$ cat config.mk
export PLATFORM = ihp-sg13g2
export DESIGN_NAME = npc_sequencer
export DESIGN_NICKNAME = d
export VERILOG_FILES = /design/src/rtl/npc_sequencer_pkg.sv /design/src/rtl/npc_sequencer_flush_timer.sv /design/src/rtl/npc_sequencer.sv
export SDC_FILE = /design/constraint.sdc
export NUM_CORES = 1
export LEC_CHECK = 0
export BUFFER_PORTS_ARGS = -buffer_cell sg13g2_buf_2
export CORE_MARGIN = 24
export CORE_UTILIZATION = 36
export CTS_BUF_LIST = sg13g2_buf_16
export DETAILED_ROUTE_END_ITERATION = 12
export GPL_ROUTABILITY_DRIVEN = 0
export PLACE_DENSITY_LB_ADDON = 0.3
export SYNTH_ARGS = -nofsm -noshare
export SYNTH_HDL_FRONTEND = slang
export SYNTH_HIERARCHICAL = 1
export SYNTH_SLANG_ARGS = --single-unit
$ cat constraint.sdc
create_clock -name clk -period 1.5 [get_ports clk]
set_clock_uncertainty 0.05 [all_clocks]
set_input_delay 0 -clock clk [delete_from_list [all_inputs] [get_ports clk]]
set_output_delay 0 -clock clk [all_outputs]
set_load 0.005 [all_outputs]
$ cat src/rtl/npc_sequencer_pkg.sv
// Shared encodings for the next-PC path, used by npc_sequencer and Branch_CTRL.
// Optional statistics counters are enabled with `define NPC_STATS_EN.
package npc_sequencer_pkg;

    typedef enum logic [1:0] {
        SEL_PLUS4      = 2'b00,
        SEL_PC_OFFSET  = 2'b01,
        SEL_REG_OFFSET = 2'b10,
        SEL_INTERRUPT  = 2'b11
    } npc_sel_e;

    typedef enum logic {
        ST_RUN   = 1'b0,
        ST_FLUSH = 1'b1
    } npc_state_e;

    localparam logic [31:0] DEFAULT_RESET_PC = 32'h0000_3000;

endpackage

$ cat src/rtl/npc_sequencer_flush_timer.sv
// Down-counter that times how long flush stays asserted after a redirect.
module npc_sequencer_flush_timer #(
    parameter int FLUSH_CYCLES = 2
) (
    input  logic clk,
    input  logic rstn,
    input  logic load,
    output logic done
);

    localparam logic [2:0] LOAD_VALUE = 3'(FLUSH_CYCLES - 1);

    logic [2:0] cnt;

    always_ff @(posedge clk or negedge rstn) begin
        if (!rstn) begin
            cnt <= 3'd0;
        end else if (load) begin
            cnt <= LOAD_VALUE;
        end else if (cnt != 3'd0) begin
            cnt <= cnt - 3'd1;
        end
    end

    assign done = (cnt == 3'd0);

endmodule

$ cat src/rtl/npc_sequencer.sv
// PC register, next-PC mux, redirect flush control and single-level interrupt entry/return.
// Define NPC_STATS_EN to add the redirect_cnt / int_cnt statistics outputs.
module npc_sequencer
    import npc_sequencer_pkg::*;
#(
    parameter logic [31:0] RESET_PC     = DEFAULT_RESET_PC,
    parameter int          FLUSH_CYCLES = 2
) (
    input  logic        clk,
    input  logic        rstn,
    input  logic        stall,
    input  logic [1:0]  npc_mux_sel,
    input  logic [31:0] pc_offset,
    input  logic [31:0] reg_offset,
    input  logic        int_req,
    input  logic [31:0] int_vec,
    input  logic        int_ret,
    output logic [31:0] pc,
    output logic        flush,
    output logic        int_ack,
    output logic [31:0] epc,
`ifdef NPC_STATS_EN
    output logic [31:0] redirect_cnt,
    output logic [31:0] int_cnt,
`endif
    output logic        in_handler
);

    npc_state_e  state;
    npc_sel_e    sel;
    logic [31:0] pc_plus4;
    logic [31:0] seq_pc;
    logic [31:0] reg_target;
    logic [31:0] fallthrough_target;
    logic        take_ret;
    logic        take_int;
    logic        take_branch;
    logic        redirect;
    logic        timer_done;

    assign sel        = npc_sel_e'(npc_mux_sel);
    assign pc_plus4   = pc + 32'd4;
    assign seq_pc     = stall ? pc : pc_plus4;
    assign reg_target = reg_offset & ~32'd1;

    // Return address saved on interrupt entry ignores stall: it is where fetch would go next.
    always_comb begin
        fallthrough_target = pc_plus4;
        case (sel)
            SEL_PC_OFFSET:  fallthrough_target = pc_offset;
            SEL_REG_OFFSET: fallthrough_target = reg_target;
            default:        fallthrough_target = pc_plus4;
        endcase
    end

    assign take_ret    = (state == ST_RUN) && int_ret && in_handler;
    assign take_int    = (state == ST_RUN) && !take_ret && int_req && !in_handler;
    assign take_branch = (sel == SEL_PC_OFFSET) || (sel == SEL_REG_OFFSET);
    assign redirect    = (state == ST_RUN) && (take_ret || take_int || take_branch);

    npc_sequencer_flush_timer #(
        .FLUSH_CYCLES(FLUSH_CYCLES)
    ) u_flush_timer (
        .clk (clk),
        .rstn(rstn),
        .load(redirect),
        .done(timer_done)
    );

    always_ff @(posedge clk or negedge rstn) begin
        if (!rstn) begin
            state      <= ST_RUN;
            pc         <= RESET_PC;
            flush      <= 1'b0;
            int_ack    <= 1'b0;
            epc        <= 32'd0;
            in_handler <= 1'b0;
        end else begin
            int_ack <= 1'b0;
            case (state)
                ST_RUN: begin
                    if (take_ret) begin
                        pc         <= epc;
                        in_handler <= 1'b0;
                    end else if (take_int) begin
                        epc        <= fallthrough_target;
                        pc         <= int_vec;
                        int_ack    <= 1'b1;
                        in_handler <= 1'b1;
                    end else if (take_branch) begin
                        pc <= fallthrough_target;
                    end else begin
                        pc <= seq_pc;
                    end
                    if (redirect) begin
                        state <= ST_FLUSH;
                        flush <= 1'b1;
                    end
                end
                ST_FLUSH: begin
                    // Squashed instructions' control inputs are not sampled here.
                    pc <= seq_pc;
                    if (timer_done) begin
                        state <= ST_RUN;
                        flush <= 1'b0;
                    end
                end
                default: begin
                    state <= ST_RUN;
                    flush <= 1'b0;
                end
            endcase
        end
    end

`ifdef NPC_STATS_EN
    always_ff @(posedge clk or negedge rstn) begin
        if (!rstn) begin
            redirect_cnt <= 32'd0;
            int_cnt      <= 32'd0;
        end else begin
            if (redirect) begin
                redirect_cnt <= redirect_cnt + 32'd1;
            end
            if (take_int) begin
                int_cnt <= int_cnt + 32'd1;
            end
        end
    end
`endif

endmodule

# Yosys cells after proc, flatten, opt, wreduce, memory -nomap -nowiden
# Cells that the tools add are included.
# classes
addsub,2
n_eq_ne,4
muxes,19
n_bitwise,2
reduce_logical,18
# op_table
operator,n
$mux W32,4
$pmux W32 S2,2
$add A32 B3 Y32 const B,1
$mux W1,9
$logic_and A1 B1 Y1,6
$mux W3,2
$pmux W1 S2,2
$reduce_and A2 Y1,2
$reduce_bool A2 Y1,2
$logic_not A3 Y1,1
$logic_or A1 B1 Y1,3
$reduce_and A3 Y1,1
$reduce_bool A3 Y1,1
$sub A3 B1 Y3 const B,1
$eq A2 B1 Y1 const B,1
$eq A2 B2 Y1 const B,1
$logic_not A1 Y1,2
$ne A2 B1 Y1 const B,1
$ne A2 B2 Y1 const B,1
$not A1 Y1,2
# word_totals
reg_bits,71
inputBits,103
out_inout_bits,67
elab_cells,52

# Longest topological paths before layout
# Gate-level depths: netlist of the first run.
# depth
depth_word,12
ltp_mapped,10
depth_no_buf,6

# By module
# Netlist of the first run, hierarchy kept.
# modules_own_cells
module,n_inst,cells_each,area_each_um2,seq_area_each_um2
npc_sequencer,1,662,9292.1,3331.2
npc_sequencer_flush_timer,1,12,225.0,147.0

# Least setup slack after synthesis of the first run
# Ideal clock, no wire load.
# synth_timing
path_kind,reg-to-reg
startpoint,register pc[9]
endpoint,register epc[23]
setup_time_ns,0.130
t_arrival_ns,1.172
t_required_ns,1.320
path_slack_ns,0.148
path_stages_with_launch,8
path_buffers,2
synth_period_minus_slack_ns,1.352
cell_sequence,dfrbpq_1 nand4_1 buf_2 nor4_2 buf_8 nand4_1 xor2_1 o21ai_1
# synth_via
elab_chain_cells,2
# synth_lines
element,line,text
from (decl),npc_sequencer.sv:18,"output logic [31:0] pc,"
from (signal assigned),npc_sequencer.sv:83,pc <= epc;
from (signal assigned),npc_sequencer.sv:87,pc <= int_vec;
from (signal assigned),npc_sequencer.sv:91,pc <= fallthrough_target;
$add A32 B3 Y32,npc_sequencer.sv:42,assign pc_plus4 = pc + 32'd4;
$pmux W32 S2,npc_sequencer.sv:49,case (sel)
to (signal assigned),npc_sequencer.sv:86,epc <= fallthrough_target;
to (decl),npc_sequencer.sv:21,"output logic [31:0] epc,"
# No other way between the ends.
# A chain may end at the register's enable or synchronous reset.

# Final worst setup path of the first run
# layout_timing
startpoint,register pc[8]
endpoint,register epc[23]
# The elaborated chain is that of the path after synthesis.

==> flow_metrics.tcl, run 1 <==
set metrics [dict create \
    root_buffer "buf_16" \
    multi_input_area_um2 5400 \
    power.clock.fraction_pct 22.2 \
    synth_flop_cell "dfrbpq_1" \
    place_inst 896 \
    synth_common_cells "110 x o21ai_1, 72 x nor2_1, 71 x dfrbpq_1, 52 x nand2_1" \
    yosys-top-cells-area "dfrbpq_1 37%, o21ai_1 10%, xor2_1 5.9%, nor2_1 5.5%, nand2_1 4.0%" \
    cellPowerDensity_nw_per_um2 857 \
    crit_path_end_kind "register" \
    finalWorstPathRequiredPeriod_ns 1.40 \
    grt_pass1_wl_um 43300 \
    first_global_vias 5892 \
    synthMostInstantiatedCell "o21ai_1" \
    cts_buffers 17 \
    critPathSlowestCell "dfrbpq_1" \
    synth_cells 674 \
    cts_buffer_depth 2 \
    tightest_slew_ns 0.360 \
    critical_path.max_fanout 8 \
    grt-ovfl-total 0 \
    p_switching_mw 3.35 \
    dieArea_um2 44400 \
    core_um2 25800 \
    routedWlPerCell_um 31.2 \
    clk_latency_ns 0.21 \
    seq_area_frac_synth_pct 36.5 \
    fin_crit_sh_pct 93.3 \
    cp.arrival_ns 1.42 \
    required_ns 1.52 \
    fmax_mhz 714 \
    start_kind "register" \
    cts_tree "built" \
    viasPerCell 6.15 \
    cpLargestDelayFamily "simple AND/OR/NAND/NOR gates" \
    power_mw 10.6 \
    postSynthNetCount 777 \
    seqPwrFrac_pct 41.2 \
    fillCellCount 1580 \
    die_h_um 211 \
    cp.depth 8 \
    ir_drop_v 0.0126 \
    die_x_um 211 \
    drv_fanout 1 \
    start_util_pct 37.0 \
    yosys.area.top_type_share_pct 36.5 \
    tap_cells 0 \
    antenna_found_initial 0 \
    slew_viol_final 0 \
    hold_violations 0 \
    routed_wl_um 29000 \
    syn_avg_cell_area_um2 14.1 \
    ios 170 \
    cts-htree-levels 4 \
    io_buffers 168 \
    instances_no_fill 929 \
    critical_path_buf_inv_count 3 \
    cp_common_cell "nand4_1" \
    post-dp-hpwl_um 23400 \
    grt.total_usage_pct 8.60 \
    final_antenna_net_count 0 \
    drt_iter0_drc 246 \
    path_clk_slew_ns 0.02 \
    drc 0 \
    synthToLayoutAreaGrowth_pct 29.4 \
    yosysTopAreaCell "dfrbpq_1" \
    vias 5710 \
    slowest_delay_ns 0.18 \
    status "complete, but fails checks" \
    diodes 0 \
    leakage_nw 910 \
    regArea_um2 3480 \
    switching_share_pct 31.8 \
    ys_types 31 \
    relSlewSlack_pct 85.6 \
    drive_gt1_share_pct 23.3 \
    final.setup.tns_ns 0 \
    rr_worst_depth 8 \
    internal-power_mw 7.20 \
    hp-class "primary input to async pin" \
    setup_viol_count_final 0 \
    clkSinkCount 71 \
    violations "fanout limit" \
    grt_max_degree 17 \
    mappedNetlistArea_um2 9520 \
    path_class "register to register" \
    max_cap_viol_count 0 \
    num_rows 42 \
    p_comb_share_pct 36.6 \
    layout.nets 1025 \
    dr.pass1.iters 4 \
    yosys_register_bits 71 \
    path_cells "nand4_1 > buf_4 > nor4_2 > buf_8 > buf_2 > nand4_1 > xor2_1 > o21ai_1" \
    yosysWarnings 4 \
]
==> path summary, 6_finish.rpt <==
kind | endpoint | start | slack [ns]
setup / recovery | epc[23] | pc[8] | 0.10
hold / removal | epc[7] | rstn | 0.02
setup reg to reg | epc[23] | pc[8] | 0.10
hold reg to reg | u_flush_timer/cnt[0] | u_flush_timer/cnt[0] | 0.25
max in group asynchronous | epc[23] | rstn | 0.89
min in group clk | pc[6] | int_vec[6] | 0.03
==> sequential cells by signal, summed over array words and instances (netlist names) <==
signal	count
epc	32
pc	32
u_flush_timer/cnt	3
in_handler	1
int_ack	1
flush	1
state	1
==> through the flow <==
step | worst slack, ns | util, % | cell area (um2) | hold WS (ns)
after floorplan | 0.148 | - | 9520 | 0.0470
after global placement | 0.108 | 44.2 | 11400 | 0.184
after detailed placement | 0.0595 | 44.2 | 11400 | 0.183
after CTS | 0.0433 | 47.5 | 12200 | 0.00428
after global routing | -0.00913 | 47.8 | 12300 | 0.00852
final | 0.100 | 47.8 | 12300 | 0.0151
==> metal layers <==
| layer | global-route usage (%) | routed length [um] | up-vias |
|---|---|---|---|
| Metal1 | - | - | 2950 |
| Metal2 | 20.6 | 14900 | 2630 |
| Metal3 | 14.4 | 13300 | 130 |
| Metal4 | 0.0196 | 746 | 0 |
| Metal5 | 0 | 0 | - |
==> cell usage in the layout (no fill, tap or decap), types with 2 or more instances in the layout <==
master and n:
buf_8 3, nand2_1 51, inv_1 18, or3_1 4, buf_2 183, nand3b_1 10
nor3_1 14, nor4_2 4, and2_1 25, o21ai_1 110, and3_1 2, buf_16 17
xnor2_1 15, a221oi_1 25, nand2_2 2, a22oi_1 34, a21oi_1 28, nor2b_1 13
dfrbpq_1 71, xor2_1 39, mux2_1 15, nand4_1 22, or2_1 3, buf_1 99
nand3_1 22, buf_4 4, a21o_1 7, nand2b_1 10, dlygate4sd3_1 3, nor2_1 72
==> kinds of logic after synthesis <==
kind of cell,share of synthesized area [%]
DFF,36.5
and+or+nand+nor,23.6
muxes,2.86
xor gates and xnor gates,8.24
buffers and inverters,6.94
AOI/OAI and AO/OA,21.8
==> area by class of cell <==
| type | instances | area share (%) |
|---|---|---|
| multi-input cells | 530 | 43.9 |
| clock buffers | 17 | 6.26 |
| flip-flops and latches | 71 | 28.2 |
| inverters | 10 | 0.486 |
| clock inverters | 9 | 0.398 |
| repair buffers | 292 | 20.8 |
==> power by group through the flow <==
stage                     Clock, mW  Combinational (mW)  Sequential, mW
after global routing           2.45                4.30            4.44
after global placement            0                3.84            4.35
after detailed placement          0                3.85            4.36
final                          2.35                3.86            4.34
after floorplan                   0                2.24            4.29
after CTS                      2.37                3.88            4.34
==> what timing repair did <==
item	CTS	global route
hold buffers	3	0
resized for setup	0	4
hold endpoints to repair	3	0
setup buffers	0	4
endpoints found under the setup margin	0	22
Power figures use the tool's default switching activity.
==> run 2, diff against run 1 <==
--- a/config.mk
+++ b/config.mk
@@ -5,6 +5,7 @@
 export SDC_FILE = /design/constraint.sdc
 export NUM_CORES = 1
 export LEC_CHECK = 0
+export ABC_AREA = 1
 export BUFFER_PORTS_ARGS = -buffer_cell sg13g2_buf_2
 export CORE_MARGIN = 24
 export CORE_UTILIZATION = 36
==> flow_metrics.tcl, run 2 <==
set metrics [dict create \
    finalWorstPathRequiredPeriod_ns 2.26 \
    dieArea_um2 40100 \
    rsz0062_at_grt "yes" \
    layout.nets 1035 \
    design_area_um2 11800 \
    yosys_register_bits 71 \
    postSynthNetCount 728 \
    path_cells "nand3_1 > nor3_2 > nand4_1 > nor3_2 > nand4_1 > nor3_2 > nand4_1 > nor3_2 > nand4_1 > buf_2 > nor3_2 > buf_1 > nand4_1 > buf_1 > nand3_1 > a21oi_1" \
    synth_flop_cell "dfrbpq_1" \
    hp-class "primary input to register" \
    cp.arrival_ns 2.30 \
    cts-htree-levels 4 \
    critical_path_buf_inv_count 3 \
    fmax_mhz 442 \
    tightest_slew_ns 0.290 \
    fin_crit_sh_pct 151 \
    mappedNetlistArea_um2 8360 \
    power_mw 10.1 \
    num_rows 39 \
    antenna_found_initial 0 \
    required_ns 1.54 \
    ir_drop_v 0.00704 \
    grt-ovfl-total 0 \
    final_antenna_net_count 0 \
    crit_path_end_kind "register" \
    relSlewSlack_pct 88.5 \
    hold_violations 0 \
    layout_common_cells "188 x buf_2, 124 x buf_1, 108 x nand2_1" \
    viasPerCell 5.74 \
    diodes 0 \
    grt_max_degree 17 \
    ys_types 25 \
    critPathSlowestCell "nand4_1" \
    seq_area_frac_synth_pct 41.6 \
    root_buffer "buf_16" \
    critical_path.max_fanout 4 \
    cts_buffers 17 \
    cpLargestDelayFamily "simple AND/OR/NAND/NOR gates" \
    status "complete, but fails checks" \
    final.setup.tns_ns -17.46 \
    start_util_pct 37.3 \
    setup_viol_count_final 38 \
    slowest_delay_ns 0.19 \
    first_global_vias 5634 \
    routed_wl_um 27100 \
    leakage_nw 733 \
    synth_common_cells "114 x nand2_1, 94 x o21ai_1, 71 x dfrbpq_1, 70 x inv_1, 59 x a21oi_1" \
    start_kind "register" \
    dpl-instance-area_um2 10600 \
    grt_pass1_wl_um 39900 \
    path_clk_slew_ns 0.02 \
    tap_cells 0 \
    yosys.area.top_type_share_pct 41.6 \
    routedWlPerCell_um 28.9 \
    cts_tree "built" \
    drive_gt1_share_pct 25.7 \
    grt.total_usage_pct 8.95 \
    yosysTopAreaCell "dfrbpq_1" \
    clk_latency_ns 0.22 \
    clkSinkCount 71 \
    core_um2 22400 \
    yosysWarnings 4 \
    setup_slack_ns -0.763 \
    final_util_pct 52.6 \
    top_regs "epc x32, pc x32, u_flush_timer/cnt x3" \
    path_class "register to register" \
    cts_buffer_depth 2 \
    final_common_cell "buf_2" \
    synthMostInstantiatedCell "nand2_1" \
    violations "fanout limit, setup timing" \
    max_cap_viol_count 0 \
    holdWs_ns 0.0168 \
    drt_iter0_drc 323 \
    vias 5392 \
    cellPowerDensity_nw_per_um2 858 \
    fillCellCount 1366 \
    synth_cells 625 \
    drc 0 \
    drv_fanout 1 \
    synthToLayoutAreaGrowth_pct 41.3 \
    dr.pass1.iters 4 \
    syn_avg_cell_area_um2 13.4 \
    io_buffers 168 \
    die_x_um 200 \
    ios 170 \
    yosys-top-cells-area "dfrbpq_1 42%, o21ai_1 10%, nand2_1 9.9%, a22oi_1 7.3%, a21oi_1 6.4%" \
    post-dp-hpwl_um 22300 \
    slew_viol_final 0 \
    die_h_um 200 \
]
## run 2: cell types whose count changed after synthesis, sizes merged, moves of 20 or more
cell	before	now
a21oi	28	59
a221oi	25	5
a22oi	34	56
buf	63	41
inv	10	71
nand2	53	114
nor2	73	28
xor2	39	5
## run 2: logic make-up (layout without fill, tap and decap cells)
kind of cell,after synthesis,count (layout),share of synthesized area (%)
compound gates,230,230,27.2
simple gates,186,186,17.9
buf+inv,112,426,8.69
flops,71,71,41.6
xor+xnor,23,23,4.00
mux,3,3,0.651
## run 2: area by class of cell
class                      instances  area, um2  share of cell area [%]
clock inverter                     9       49.0                   0.415
sequential                        71       3480                    29.5
inverter                          71        388                    3.29
timing repair buffer             329       2900                    24.5
clock buffer                      17        771                    6.53
multi-input combinational        442       4220                    35.7
## run 2: worst min-delay path: stages
cell and delay, ns:
buf_2 0.06, o21ai_1 0.06, a21oi_1 0.05, a221oi_1 0.07
## run 2: metal layers
| metal | wire length (um) | GRT usage (%) |
|---|---|---|
| Metal3 | 12100 | 14.5 |
| Metal2 | 14000 | 21.8 |
| Metal5 | 0 | 0 |
| Metal4 | 965 | 0.267 |
## run 2: path summary, 6_finish.rpt
path	startpoint	endpoint	cells after the start	slack, ns
max	pc[2]	epc[31]	16	-0.76
min	int_vec[13]	pc[13]	4	0.02
max reg2reg	pc[2]	epc[31]	16	-0.76
min reg2reg	epc[18]	epc[18]	2	0.25
max in group asynchronous	rstn	pc[13]	4	0.54
min in group asynchronous	rstn	pc[22]	2	0.36
## run 2: power breakdown
group / switching (mW) / total, mW / internal [mW]
logic: 2.04 / 3.60 / 1.55
registers: 0.417 / 4.19 / 3.77
clock network: 0.690 / 2.34 / 1.65
total: 3.15 / 10.1 / 6.98
## run 2: through the flow
step | cells | setup WS [ns]
global placement | 889 | -0.682
CTS | 946 | -0.731
finish | 939 | -0.763
detailed placement | 889 | -0.727
global route | 939 | -0.994
floorplan | 625 | -0.964
## run 2: what timing repair did
action,4_1_cts,5_1_grt
pin swaps,13,13
hold endpoints to repair,10,0
hold buffers,10,0
gates resized for setup,13,15
setup buffers,23,11
setup endpoints to repair,38,48
==> run 3, diff against run 2 <==
==> constraint.sdc (replaced) <==
create_clock -name clk -period 1.9 [get_ports clk]
set_clock_uncertainty 0.05 [all_clocks]
set_input_delay 0.095 -clock clk [delete_from_list [all_inputs] [get_ports clk]]
set_output_delay 0.095 -clock clk [all_outputs]
set_load 0.005 [all_outputs]
==> flow_metrics.tcl, run 3 (synthesis gave the netlist of run 2 again) <==
set metrics [dict create \
    status "complete, but fails checks" \
    violations "fanout limit, setup timing" \
    synthToLayoutAreaGrowth_pct 35.2 \
    endpoint "pc[27]" \
    drv_fanout 1 \
    cts-htree-levels 4 \
    layout_common_cells "175 x buf_2, 106 x nand2_1, 106 x buf_1" \
    antenna_found_initial 0 \
    clkSinkCount 71 \
    cpLargestDelayFamily "simple AND/OR/NAND/NOR gates" \
    routed_wl_um 26900 \
    r2r_start "pc[4]" \
    cp.arrival_ns 2.36 \
    critical_path_buf_inv_count 3 \
    power_mw 7.86 \
    cts_buffers 17 \
    cp_common_cell "nor3_2" \
    start_kind "register" \
    maxUsedRoutingLayer "Metal4" \
    rsz0062_at_grt "yes" \
    fmax_mhz 431 \
    leakage_nw 756 \
    cts_tree "built" \
    grt_max_degree 17 \
    tap_cells 0 \
    cts_hold_buf 0 \
    grt.total_usage_pct 8.71 \
    final_common_cell "buf_2" \
    path_class "register to register" \
    wl_metal2_um 14000 \
    start_util_pct 37.3 \
    post-dp-hpwl_um 21800 \
    ir_drop_v 0.0109 \
    place_inst 849 \
    grt_pass1_wl_um 39000 \
    cellPowerDensity_nw_per_um2 696 \
    die_h_um 200 \
    drive_gt1_share_pct 25.2 \
    num_rows 39 \
    die_x_um 200 \
    clk_latency_ns 0.21 \
    hp-class "primary input to async pin" \
    core_um2 22400 \
    cts_buffer_depth 2 \
    cp.depth 16 \
    relSlewSlack_pct 87.2 \
    finalWorstPathRequiredPeriod_ns 2.32 \
    top_regs "epc x32, pc x32, u_flush_timer/cnt x3" \
    final_util_pct 50.4 \
    critical_path.max_fanout 3 \
    reg2reg_slack_ns -0.42 \
    tightest_slew_ns 0.321 \
    setup_viol_count_final 22 \
    crit-reg2reg-capture "pc[27]" \
    drc 0 \
    max_cap_viol_count 0 \
    io_buffers 168 \
    crit_path_end_kind "register" \
    slowest_delay_ns 0.19 \
    viasPerCell 6.03 \
    setup_slack_ns -0.420 \
    layout.nets 988 \
    fin_crit_sh_pct 122 \
    vias 5382 \
    diodes 0 \
    instances_no_fill 892 \
    hold_violations 0 \
    critPathSlowestCell "nand4_1" \
    slew_viol_final 0 \
    required_ns 1.94 \
    routedWlPerCell_um 30.2 \
    wl_metal4_um 925 \
    dieArea_um2 40100 \
    final_antenna_net_count 0 \
    worstSetupStartpoint "pc[4]" \
    path_cells "nand3_1 > nor3_2 > nand4_1 > nor3_2 > nand4_1 > buf_4 > nor3_2 > nand4_1 > nor3_2 > nand4_1 > nor3_2 > buf_2 > buf_2 > xnor2_1 > o21ai_1 > nand2_1" \
    dr.pass1.iters 4 \
    metal3_length_um 11900 \
    drt_iter0_drc 249 \
    grt-ovfl-total 0 \
    first_global_vias 5313 \
    rr_worst_depth 16 \
    ios 170 \
    path_clk_slew_ns 0.02 \
    root_buffer "buf_16" \
]
run 3: cell types whose count changed in the layout (fill, tap and decap cells not counted), sizes merged:
| cell | previous run | this run |
|---|---|---|
| buf | 336 | 299 |
| dlygate4sd3 | 10 | 0 |
run 3: stage by stage:
| stage | TNS [ns] | hold slack [ns] | instance area, um2 | worst slack, ns |
|---|---|---|---|---|
| 4_1_cts | -4.80 | 0.0586 | 11200 | -0.343 |
| 6_report | -6.66 | 0.0640 | 11300 | -0.420 |
| 3_3_place_gp | -4.24 | 0.237 | 10300 | -0.323 |
| 2_1_floorplan | -8.17 | 0.142 | 8360 | -0.564 |
| 3_5_place_dp | -4.69 | 0.244 | 10300 | -0.360 |
| 5_1_grt | -11.43 | 0.0590 | 11300 | -0.605 |
run 3: cell type report:
cell class | count | area [um2]
clock inverters | 9 | 49.0
fillers | 1386 | 11100
clock buffers | 17 | 771
flip-flops and latches | 71 | 3480
inverters | 71 | 388
multi-input cells | 442 | 4240
repair buffers | 282 | 2370
run 3: worst min-delay path by stage:
stage          slack, ns                 start                    to
3_3_place_gp        0.24  u_flush_timer/cnt[2]  u_flush_timer/cnt[2]
5_1_grt             0.06                  rstn               epc[16]
4_1_cts             0.06                  rstn               epc[16]
2_1_floorplan       0.14                  rstn                epc[0]
6_report            0.06                  rstn               epc[10]
3_5_place_dp        0.24               epc[16]               epc[16]
run 3: repair_timing:
action                                  in CTS  in global routing
pin swaps                                    4                  9
gates resized for setup                      7                 18
gates cloned                                 0                  0
setup buffers                                7                 11
endpoints found under the setup margin      20                 27
run 3: metal layers:
| layer | track usage (%) | up-vias |
|---|---|---|
| Metal2 | 21.8 | 2489 |
| Metal3 | 13.8 | 168 |
| Metal1 | - | 2725 |
| Metal4 | 0.100 | 0 |
| Metal5 | 0 | - |
run 3: power breakdown:
group          switching, mW  internal (mW)
clock network          0.545           1.30
logic                   1.56           1.12
registers              0.351           2.98
total                   2.46           5.40
